`config.mk`:
```
export PLATFORM = asap7
export DESIGN_NAME = cache_ctrl_2way
export DESIGN_NICKNAME = d
export VERILOG_FILES = /design/src/rtl/cache_ctrl_2way.sv
export SDC_FILE = /design/constraint.sdc
export NUM_CORES = 1
export LEC_CHECK = 0
export BUFFER_PORTS_ARGS = -buffer_cell BUFx2_ASAP7_75t_R
export CAP_MARGIN = 10
export CORE_ASPECT_RATIO = 0.7
export CORE_UTILIZATION = 55
export CORNER = BC
export DETAILED_ROUTE_END_ITERATION = 7
export GPL_TIMING_DRIVEN = 0
export PLACE_DENSITY_LB_ADDON = 0.12
export SETUP_SLACK_MARGIN = 30.0
export SYNTH_ARGS = -nofsm -noshare
export SYNTH_HDL_FRONTEND = slang
export SYNTH_SLANG_ARGS = --single-unit
```
`constraint.sdc`:
```
# times in ps, capacitances in fF
create_clock -name clk -period 300 [get_ports clk]
set_clock_uncertainty 10 [all_clocks]
set_input_delay 45 -clock clk [delete_from_list [all_inputs] [get_ports clk]]
set_output_delay 45 -clock clk [all_outputs]
set_load 0.5 [all_outputs]
```
`src/rtl/cache_ctrl_2way.sv`:
```
// Sequencing controller for a 2-way set-associative byte cache (2 lines x 2 ways x 8 bytes).
// Holds tags/valid/LRU, decides hit or miss, and refills whole blocks from byte-wide memory.
module cache_ctrl_2way #(
  parameter int ADDR_WIDTH = 8
) (
  input  logic                  clk,
  input  logic                  reset,
  input  logic                  cpu_req,
  input  logic [ADDR_WIDTH-1:0] cpu_addr,
  output logic                  cpu_ready,
  output logic [7:0]            cpu_data,
  input  logic                  flush,
  output logic                  busy,
  output logic                  mem_rd,
  output logic [ADDR_WIDTH-1:0] mem_addr,
  input  logic                  mem_ack,
  input  logic [7:0]            mem_data,
  output logic                  cache_rdline,
  output logic [2:0]            cache_rdoffset,
  output logic                  cache_rdentry,
  output logic                  cache_wrline,
  output logic [2:0]            cache_wroffset,
  output logic                  cache_wrentry,
  output logic                  cache_wren,
  output logic [7:0]            cache_data,
  input  logic [7:0]            cache_q,
  output logic [15:0]           hit_count,
  output logic [15:0]           miss_count
);
  localparam int TW = ADDR_WIDTH - 4;

  typedef enum logic [1:0] {S_IDLE, S_LOOKUP, S_FILL, S_RESP} state_t;

  state_t                  state_q, state_d;
  logic [ADDR_WIDTH-1:0]   addr_q, addr_d;
  logic                    way_q, way_d;
  logic [2:0]              fill_q, fill_d;
  logic [1:0][1:0]         valid_q, valid_d;
  logic [1:0][1:0][TW-1:0] tag_q, tag_d;
  logic [1:0]              lru_q, lru_d;
  logic [15:0]             hit_cnt_q, hit_cnt_d;
  logic [15:0]             miss_cnt_q, miss_cnt_d;

  logic [TW-1:0] tag_r;
  logic          line_r;
  logic [2:0]    off_r;
  logic [1:0]    hit_w;
  logic          victim;

  assign tag_r  = addr_q[ADDR_WIDTH-1:4];
  assign line_r = addr_q[3];
  assign off_r  = addr_q[2:0];

  always_comb begin
    for (int unsigned w = 0; w < 2; w++) begin
      hit_w[w] = valid_q[line_r][w] && (tag_q[line_r][w] == tag_r);
    end
  end

  // First invalid way wins (way 0 before way 1); otherwise the LRU way.
  assign victim = !valid_q[line_r][0] ? 1'b0 :
                  !valid_q[line_r][1] ? 1'b1 : lru_q[line_r];

  always_comb begin
    state_d    = state_q;
    addr_d     = addr_q;
    way_d      = way_q;
    fill_d     = fill_q;
    valid_d    = valid_q;
    tag_d      = tag_q;
    lru_d      = lru_q;
    hit_cnt_d  = hit_cnt_q;
    miss_cnt_d = miss_cnt_q;
    case (state_q)
      S_IDLE: begin
        if (flush) begin
          valid_d = '0;
        end else if (cpu_req) begin
          addr_d  = cpu_addr;
          state_d = S_LOOKUP;
        end
      end
      S_LOOKUP: begin
        if (|hit_w) begin
          way_d     = ~hit_w[0];
          hit_cnt_d = (hit_cnt_q == 16'hFFFF) ? hit_cnt_q : hit_cnt_q + 16'd1;
          state_d   = S_RESP;
        end else begin
          way_d                   = victim;
          fill_d                  = '0;
          valid_d[line_r][victim] = 1'b0;
          miss_cnt_d = (miss_cnt_q == 16'hFFFF) ? miss_cnt_q : miss_cnt_q + 16'd1;
          state_d    = S_FILL;
        end
      end
      S_FILL: begin
        if (mem_ack) begin
          fill_d = fill_q + 3'd1;
          if (fill_q == 3'd7) begin
            tag_d[line_r][way_q]   = tag_r;
            valid_d[line_r][way_q] = 1'b1;
            state_d                = S_RESP;
          end
        end
      end
      S_RESP: begin
        lru_d[line_r] = ~way_q;
        state_d       = S_IDLE;
      end
      default: state_d = S_IDLE;
    endcase
  end

  always_ff @(posedge clk) begin
    if (reset) begin
      state_q    <= S_IDLE;
      addr_q     <= '0;
      way_q      <= 1'b0;
      fill_q     <= '0;
      valid_q    <= '0;
      tag_q      <= '0;
      lru_q      <= '0;
      hit_cnt_q  <= '0;
      miss_cnt_q <= '0;
    end else begin
      state_q    <= state_d;
      addr_q     <= addr_d;
      way_q      <= way_d;
      fill_q     <= fill_d;
      valid_q    <= valid_d;
      tag_q      <= tag_d;
      lru_q      <= lru_d;
      hit_cnt_q  <= hit_cnt_d;
      miss_cnt_q <= miss_cnt_d;
    end
  end

  assign busy           = (state_q != S_IDLE);
  assign cpu_ready      = (state_q == S_RESP);
  assign cpu_data       = cache_q;
  assign mem_rd         = (state_q == S_FILL);
  assign mem_addr       = {tag_r, line_r, fill_q};
  assign cache_rdline   = line_r;
  assign cache_rdoffset = off_r;
  assign cache_rdentry  = way_q;
  assign cache_wren     = (state_q == S_FILL) && mem_ack;
  assign cache_wrline   = line_r;
  assign cache_wroffset = fill_q;
  assign cache_wrentry  = way_q;
  assign cache_data     = mem_data;
  assign hit_count      = hit_cnt_q;
  assign miss_count     = miss_cnt_q;
endmodule
```
* After elaboration in Yosys (flattened, before gate mapping)
Cells that the tools add are included.
Widths: inputs -> output; s select.
** Word-level totals
- Logic and storage cells :: 102
- Input bits :: 29
- Bits in registers :: 68
** Cells by class
- Reductions and logical operators :: 18
- Bitwise logic cells :: 9
- Equal/unequal tests :: 14
- Multiplexer cells :: 39
- Magnitude comparators :: 6
- Add/subtract/negate cells :: 3
** Operators by type and width (count)
- $add 16x1->16 const B :: 2
- $eq 16x16->1 const B :: 2
- $mux 8 :: 3
- $mux 4 :: 5
- $bwmux 16 :: 1
- $mux 2 :: 8
- $reduce_and 3->1 :: 5
- $pmux 4 s3 :: 1
- $mux 1 :: 9
- $demux 8 s1 :: 1
- $eq 4x4->1 :: 2
- $ne 2x2->1 const B :: 4
- $pmux 2 s4 :: 1
- $logic_and 1x1->1 :: 6
- $lt 1x2->1 const B :: 3
- $mux 3 :: 2
- $not 1->1 :: 6
- $pmux 3 s2 :: 1
- $reduce_and 5->1 :: 1
- $and 4x4->4 :: 1
- $demux 2 s1 :: 2
- $demux 4 s1 :: 1
- $eq 2x2->1 const B :: 2
- $ne 2x1->1 const B :: 2
- other kinds (13) :: 18

* Longest topological paths before layout
Gate-level depths: netlist of run 1.
- Depth after elaboration :: 14
- Mapped depth :: 10

* Least setup slack after synthesis of run 1
OpenSTA, ideal clock, no wires.
- Kind :: register to register
- From :: register addr_q[3]
- To :: register miss_cnt_q[9], in the netlist miss_count[9]
- Stages on the path, launching flop included :: 11
- Clock period less this slack :: 252.6 ps
- Arrival time :: 232.5 ps
- Data required time :: 279.9 ps
- Buffers on the path :: 3
- Setup slack :: 47.4 ps
- Cell sequence :: DFFHQNx1 -> BUFx6f -> AND2x2 -> AO21x1 -> OA22x2 -> AND4x1 -> BUFx6f -> OR3x1 -> BUFx6f -> OR3x1 -> OA211x2
** On the way
- Longest elaborated chain between the ends :: 7
- Elaborated cells between the ends (all ways) :: 11
- Classes of those cells :: 2 x eq/ne; 4 x mux; 1 x bitwise; 4 x reduce/logical
** Ends and longest elaborated chain
- start, declared :: RTL line 35 : logic [ADDR_WIDTH-1:0] addr_q, addr_d;
- start signal, assigned :: RTL line 127 : addr_q <= addr_d;
- $mux 8 (implied by the code) (2 in series) :: RTL line 56 : hit_w[w] = valid_q[line_r][w] && (tag_q[line_r][w] == tag_r);
- $eq 4x4->1 :: RTL line 56
- $logic_and 1x1->1 :: RTL line 56
- $reduce_or 2->1 * :: RTL line 84 : if (|hit_w) begin
- $not 1->1 (no line) *
- $reduce_and 3->1 (no line) *
- end signal, assigned :: RTL line 134 : miss_cnt_q <= miss_cnt_d;
- end, declared :: RTL line 42 : logic [15:0] miss_cnt_q, miss_cnt_d;
Every way passes the cells marked *; elsewhere a longest branch is shown, timed or not. The select of a mux whose other input is x is not followed.
A chain may end at the register's enable or synchronous reset.

* Final worst setup path of run 1
Ends and elaborated chain as after synthesis.

==> results.sh, run 1 <==
export IMPL_period_share=0.8820
export IMPL_die_x_um=13.95
export IMPL_cts_max_level=3
export IMPL_leading_cell_types_in_the_layout_fill_and_taps_excluded="BUFx2, DFFHQNx1, INVx1"
export IMPL_layout_core_utilization=0.6688
export IMPL_tightest_slew_ps=47.39
export IMPL_globalRouteOverflowTotal=0
export IMPL_rsz0062_at_grt="no"
export IMPL_hpwl_um=911.7
export IMPL_dieHeight_um=10.37
export IMPL_ys_warnings_count=1
export IMPL_tritoncts="done"
export IMPL_finalHoldViolations=0
export IMPL_hold_path_startpoint="cpu_addr[6]"
export IMPL_drt_initial_drc_count=70
export IMPL_finalCriticalPeriod_ps=264.6
export IMPL_detail_route_vias_per_cell=7.078
export IMPL_critPathMaxStageDelay_ps=49
export IMPL_path_max_fanout=10
export IMPL_slew_limit_headroom=0.8519
export IMPL_run_status="finished clean"
export IMPL_critPathCaptureType="flip-flop"
export IMPL_initial_cell_density_of_the_core=0.5714
export IMPL_syn_area_sq_um=54.98
export IMPL_post_route_cells_drive_above_1_share=0.4229
export IMPL_numPortBuffers=82
export IMPL_grt_pass1_vias=4110
export IMPL_crit_arrival_ps=302
export IMPL_areaGrowthSynthToFinish_pct=17.05
export IMPL_cp_num_buf_inv=3
export IMPL_grt_max_degree=13
export IMPL_core_area_sq_um=96.23
export IMPL_route_detailed_drc=0
export IMPL_detail_route_antenna_nets=0
export IMPL_cts_buffers_inserted=9
export IMPL_final_setup_tns_ps=0
export IMPL_wl_um=1189
export IMPL_clkSlewWorstSetupHoldPaths_ps=17
export IMPL_finalSetupViolations=0
export IMPL_clk_insertion_delay_late_ps=48
export IMPL_postSynthCellCount=460
export IMPL_critPathRequiredTime_ps=337
export IMPL_path_delay_family="simple AND/OR/NAND/NOR gates"
export IMPL_final_net_count=582
export IMPL_area_of_the_die_sq_um=144.6
export IMPL_ws_path_type="reg -> reg"
export IMPL_total_number_of_vias=4374
export IMPL_powerDensity_nw_per_um2=11840
export IMPL_cellLeakagePower_nw=42.41
export IMPL_avgSynthCellArea_sq_um=0.1195
export IMPL_clk_path_buf_depth=2
export IMPL_place_gp_congestion=0.5837
export IMPL_hold_crit_class="in -> reg"
export IMPL_synth_seq_area_share=0.3606
export IMPL_placement_rows=30
export IMPL_drt_pass1_iterations=3
export IMPL_mappedNetlistNets=489
export IMPL_cpMostUsedCell="BUFx6f"
export IMPL_antennaDiodeCount=0
export IMPL_timing_critical_path_slowest_stage_cell="DFFHQNx1"
export IMPL_clock_fmax_mhz=3779
export IMPL_max_cap_violations=0
export IMPL_grt_first_pass_wirelength_um=1897
export IMPL_cp_cell_sequence="BUFx6f -> AND2x2 -> AO21x1 -> OA22x2 -> AND4x1 -> BUFx6f -> OR3x1 -> BUFx6f -> OR3x1 -> OA211x2"
export IMPL_final_common_cell="BUFx2"
export IMPL_startpoint="addr_q[3]$_SDFFE_PP0P_"
export IMPL_average_routed_wire_per_standard_cell_um=1.924
export IMPL_clock_root_buffer="BUFx4"
export IMPL_reg2reg_from="addr_q[3]$_SDFFE_PP0P_"
export IMPL_cts_sink_count=68
export IMPL_post_synth_num_cell_types=29
export IMPL_peakVddDrop_v=0.003127
export IMPL_worstSetupStartpointType="flip-flop"
export IMPL_ys_seq_elements=68
export IMPL_finalPower_w=0.0007617
export IMPL_gr_usage_all_layers=0.1013
export IMPL_number_of_top_level_design_ports=99
export IMPL_slew_violations=0
==> cell type report <==
cell class                 count  area, sq um
fill                         526        31.87
multi-input combinational    280        28.47
sequential                    68        19.83
timing repair buffer          82        5.978
buffer                        50        4.024
inverter                      62        2.756
tap                           60        1.750
clock buffer                  13        1.298
clock inverter                 3       0.2479
==> logic make-up after synthesis <==
logic type	share of synthesized area
simple gates	0.2787
xor+xnor	0.02095
compound gates	0.2172
buf+inv	0.1225
flops	0.3606
==> power breakdown <==
part / leakage, nW / total [W] / internal (W) / switching (W)
logic: 30.1 / 0.000161 / 0.0000784 / 0.0000830
registers: 11.2 / 0.000368 / 0.000356 / 0.0000123
clock network: 1.13 / 0.000232 / 0.000102 / 0.000130
total: 42.4 / 0.000762 / 0.000537 / 0.000225
==> cell usage after synthesis (all sizes together) <==
cell type | instances | share of area
DFFHQN | 68 | 0.36
INV | 62 | 0.050
BUF | 50 | 0.073
NAND2 | 42 | 0.067
OA211 | 38 | 0.081
AND3 | 30 | 0.048
AO21 | 30 | 0.048
NOR2 | 20 | 0.033
OR3 | 18 | 0.029
OA21 | 17 | 0.032
AND2 | 14 | 0.022
OR4 | 13 | 0.024
OAI21 | 8 | 0.017
OR2 | 8 | 0.013
AOI21 | 7 | 0.015
NOR3 | 7 | 0.020
XNOR2 | 7 | 0.021
OR5 | 6 | 0.013
AND4 | 4 | 0.0074
AO32 | 4 | 0.0085
AO221 | 3 | 0.0080
AOI211 | 2 | 0.0064
NAND3 | 1 | 0.0029
OA22 | 1 | 0.0027
==> flip-flops by register name (all words and copies together), names as in the netlist <==
name,count
addr_q,8
cache_rdentry,1
cache_wroffset,3
hit_count,16
lru_q,2
miss_count,16
state_q,2
tag_q,16
valid_q,4
==> per-stage QoR <==
stage | instances | setup WS, ps | hold slack [ps] | cell area, sq um
2_1_floorplan | 460 | 47.37 | 27.37 | 54.98
3_3_place_gp | 602 | 33.27 | 28.68 | 62.71
3_5_place_dp | 602 | 32.71 | 29.17 | 62.71
4_1_cts | 618 | 34.08 | 5.294 | 64.33
5_1_grt | 618 | 30.00 | 3.838 | 64.36
6_report | 618 | 35.40 | 6.274 | 64.36
==> final timing paths <==
path                                                   end  cells past startpoint  slack [ps]
worst max register to register  miss_count[9]$_SDFFE_PP0P_                     10          35
worst min-delay path                addr_q[6]$_SDFFE_PP0P_                      2           6
worst min register to register  hit_count[15]$_SDFFE_PP0P_                      1          30
worst max-delay path            miss_count[9]$_SDFFE_PP0P_                     10          35
==> routing by layer <==
| layer | GRT usage | vias up | wire, um |
|---|---|---|---|
| M4 | 0.05059 | 44 | 154 |
| M3 | 0.1785 | 294 | 511 |
| M1 | - | 1728 | - |
| M5 | 0.02128 | 0 | 25 |
| M2 | 0.2471 | 2308 | 497 |
| M7 | 0 | - | 0 |
| M6 | 0 | 0 | 0 |
==> repair_timing <==
action                                  4_1_cts  5_1_grt
hold buffers                                  0        0
gates resized for setup                       2        2
endpoints found under the setup margin        1        4
setup buffers                                 0        0
==> worst register-to-register path, stage delays in order, from the launching register on <==
cell and delay (ps):
DFFHQNx1 49, BUFx6f 22, AND2x2 16, AO21x1 19, OA22x2 20, AND4x1 15, BUFx6f 16, OR3x1 27
BUFx6f 18, OR3x1 27, OA211x2 26
No activity file was read; power rests on OpenSTA's default activity.
==> run 2: changes to the inputs <==
- ABC_AREA: default -> 0
- CORE_UTILIZATION: 55 -> 50
==> run 2 against run 1 <==
Against the previous run: worst setup slack got worse by 1.2 ps; sequential power hardly changed; via count down 0.21%; sequential share of layout area decreased by 0.28 points; global-route usage down 0.70 points; critical path depth unchanged; cell area up 0.91%; highest routed layer unchanged; maximum frequency decreased by 0.45%; register-to-register slack is essentially flat; routed wire length shrank 0.50%; sequential cell count unchanged; power rose by 5.7%.
==> results.sh, run 2 (synthesis gave the netlist of run 1 again) <==
export IMPL_cts_buffers_inserted=9
export IMPL_final_net_count=583
export IMPL_total_number_of_vias=4365
export IMPL_numPortBuffers=82
export IMPL_tightest_slew_ps=49.17
export IMPL_pwr_share_clk=0.342
export IMPL_hold_slack_ps=4.679
export IMPL_place_gp_congestion=0.5539
export IMPL_period_share=0.8859
export IMPL_drt_initial_drc_count=130
export IMPL_area_of_the_die_sq_um=156.6
export IMPL_wl_um=1183
export IMPL_slew_violations=0
export IMPL_timing_reg2reg_worst_path_depth=10
export IMPL_drt_pass1_iterations=4
export IMPL_finalCriticalPeriod_ps=265.8
export IMPL_post_route_cells_drive_above_1_share=0.4240
export IMPL_die_x_um=14.53
export IMPL_routed_wl_m4_um=146
export IMPL_detailroute_wirelength_m3_um=515
export IMPL_finalHoldViolations=0
export IMPL_detail_route_vias_per_cell=7.006
export IMPL_finalSetupViolations=0
export IMPL_gr_usage_all_layers=0.09429
export IMPL_hpwl_um=895
export IMPL_rsz0062_at_grt="yes"
export IMPL_ws_path_type="reg -> reg"
export IMPL_number_of_top_level_design_ports=99
export IMPL_startpoint="addr_q[3]$_SDFFE_PP0P_"
export IMPL_slew_limit_headroom=0.8463
export IMPL_crit_arrival_ps=296
export IMPL_cts_max_level=3
export IMPL_tritoncts="done"
export IMPL_final_common_cell="BUFx2"
export IMPL_power_switching_w=0.0002416
export IMPL_sw_frac_of_total=0.3001
export IMPL_peakVddDrop_v=0.002931
export IMPL_grt_max_degree=14
export IMPL_final_setup_tns_ps=0
export IMPL_dieHeight_um=10.77
export IMPL_path_max_fanout=12
export IMPL_cellLeakagePower_nw=43.02
export IMPL_finalPower_w=0.0008052
export IMPL_internal_power_w=0.0005636
export IMPL_powerDensity_nw_per_um2=12400
export IMPL_max_cap_violations=0
export IMPL_worstSetupStartpointType="flip-flop"
export IMPL_average_routed_wire_per_standard_cell_um=1.899
export IMPL_clk_path_buf_depth=2
export IMPL_regToRegEndpoint="hit_count[10]$_SDFFE_PP0P_"
export IMPL_leading_cell_types_in_the_layout_fill_and_taps_excluded="BUFx2, DFFHQNx1, INVx1"
export IMPL_initial_cell_density_of_the_core=0.5101
export IMPL_route_detailed_drc=0
export IMPL_reg2reg_from="addr_q[3]$_SDFFE_PP0P_"
export IMPL_placement_rows=32
export IMPL_critPathRequiredTime_ps=330
export IMPL_power_sequential_fraction=0.457
export IMPL_antennaDiodeCount=0
export IMPL_power_frac_comb=0.201
export IMPL_grt_first_pass_wirelength_um=1899
export IMPL_core_area_sq_um=107.8
export IMPL_clock_root_buffer="BUFx4"
export IMPL_run_status="finished clean"
export IMPL_clk_insertion_delay_late_ps=48
export IMPL_areaGrowthSynthToFinish_pct=18.11
export IMPL_clock_fmax_mhz=3762
export IMPL_globalRouteOverflowTotal=0
export IMPL_critPathCaptureType="flip-flop"
export IMPL_cts_hold_buf=0
export IMPL_clkSlewWorstSetupHoldPaths_ps=19
export IMPL_hold_crit_class="in -> reg"
export IMPL_cts_sink_count=68
export IMPL_r2r_setup_slack_ps=34
export IMPL_routedLengthm2_um=487
export IMPL_endpoint_of_the_worst_setup_timing_path="hit_count[10]$_SDFFE_PP0P_"
export IMPL_detail_route_antenna_nets=0
export IMPL_grt_pass1_vias=4109
run 2: cell type report:
class                      instances  area, sq um
sequential                        68        19.83
fill                             578        42.84
clock inverter                     6       0.5395
tap                               64        1.866
clock buffer                      10        1.356
timing repair buffer              83        6.065
multi-input combinational        280        28.47
buffer                            50        4.053
inverter                          62        2.756
run 2: power by group through the flow:
| stage | logic (W) | registers [W] | clock network [W] |
|---|---|---|---|
| finish | 0.000162 | 0.000368 | 0.000276 |
| detailed placement | 0.000160 | 0.000381 | 0 |
| global route | 0.000169 | 0.000368 | 0.000287 |
| CTS | 0.000161 | 0.000368 | 0.000277 |
| global placement | 0.000159 | 0.000381 | 0 |
| floorplan | 0.000127 | 0.000379 | 0 |
run 2: timing repair:
| action | 4_1_cts | 5_1_grt |
|---|---|---|
| pin swaps | 0 | 1 |
| setup buffers | 0 | 1 |
| gates resized for setup | 2 | 3 |
| setup endpoints to repair | 1 | 9 |
run 2: critical path: stages, from the launching register on:
cell      delay [ps]
DFFHQNx1          49
INVx2             14
BUFx6f            18
AO21x1            18
XNOR2x1           16
AND4x1            24
BUFx3             20
NOR2x1            22
BUFx3             27
OAI21x1           11
OA211x2           20
run 2: through the flow:
step,utilization,instances,cell area [sq um],setup WS [ps]
finish,0.6025,623,64.94,34.22
global route,0.6025,623,64.94,28.65
CTS,0.6012,622,64.79,32.51
detailed placement,0.5829,606,62.83,30.18
global placement,0.5829,606,62.83,32.13
floorplan,-,460,54.98,47.37
run 2: worst min path at each step:
stage | from | to | slack, ps | cells past startpoint
floorplan | hit_count[15]$_SDFFE_PP0P_ | hit_count[15]$_SDFFE_PP0P_ | 27 | 1
global placement | hit_count[15]$_SDFFE_PP0P_ | hit_count[15]$_SDFFE_PP0P_ | 29 | 1
detailed placement | hit_count[15]$_SDFFE_PP0P_ | hit_count[15]$_SDFFE_PP0P_ | 30 | 1
CTS | cpu_addr[6] | addr_q[6]$_SDFFE_PP0P_ | 4 | 2
global route | cpu_addr[6] | addr_q[6]$_SDFFE_PP0P_ | 3 | 2
finish | cpu_addr[6] | addr_q[6]$_SDFFE_PP0P_ | 5 | 2
run 2: layer usage:
| metal | share of wire | vias up | GRT usage |
|---|---|---|---|
| M7 | 0 | - | 0 |
| M6 | 0 | 0 | 0 |
| M5 | 0.029 | 0 | 0.02263 |
| M4 | 0.12 | 49 | 0.04596 |
| M3 | 0.44 | 265 | 0.1727 |
| M2 | 0.41 | 2321 | 0.2193 |
| M1 | - | 1730 | - |
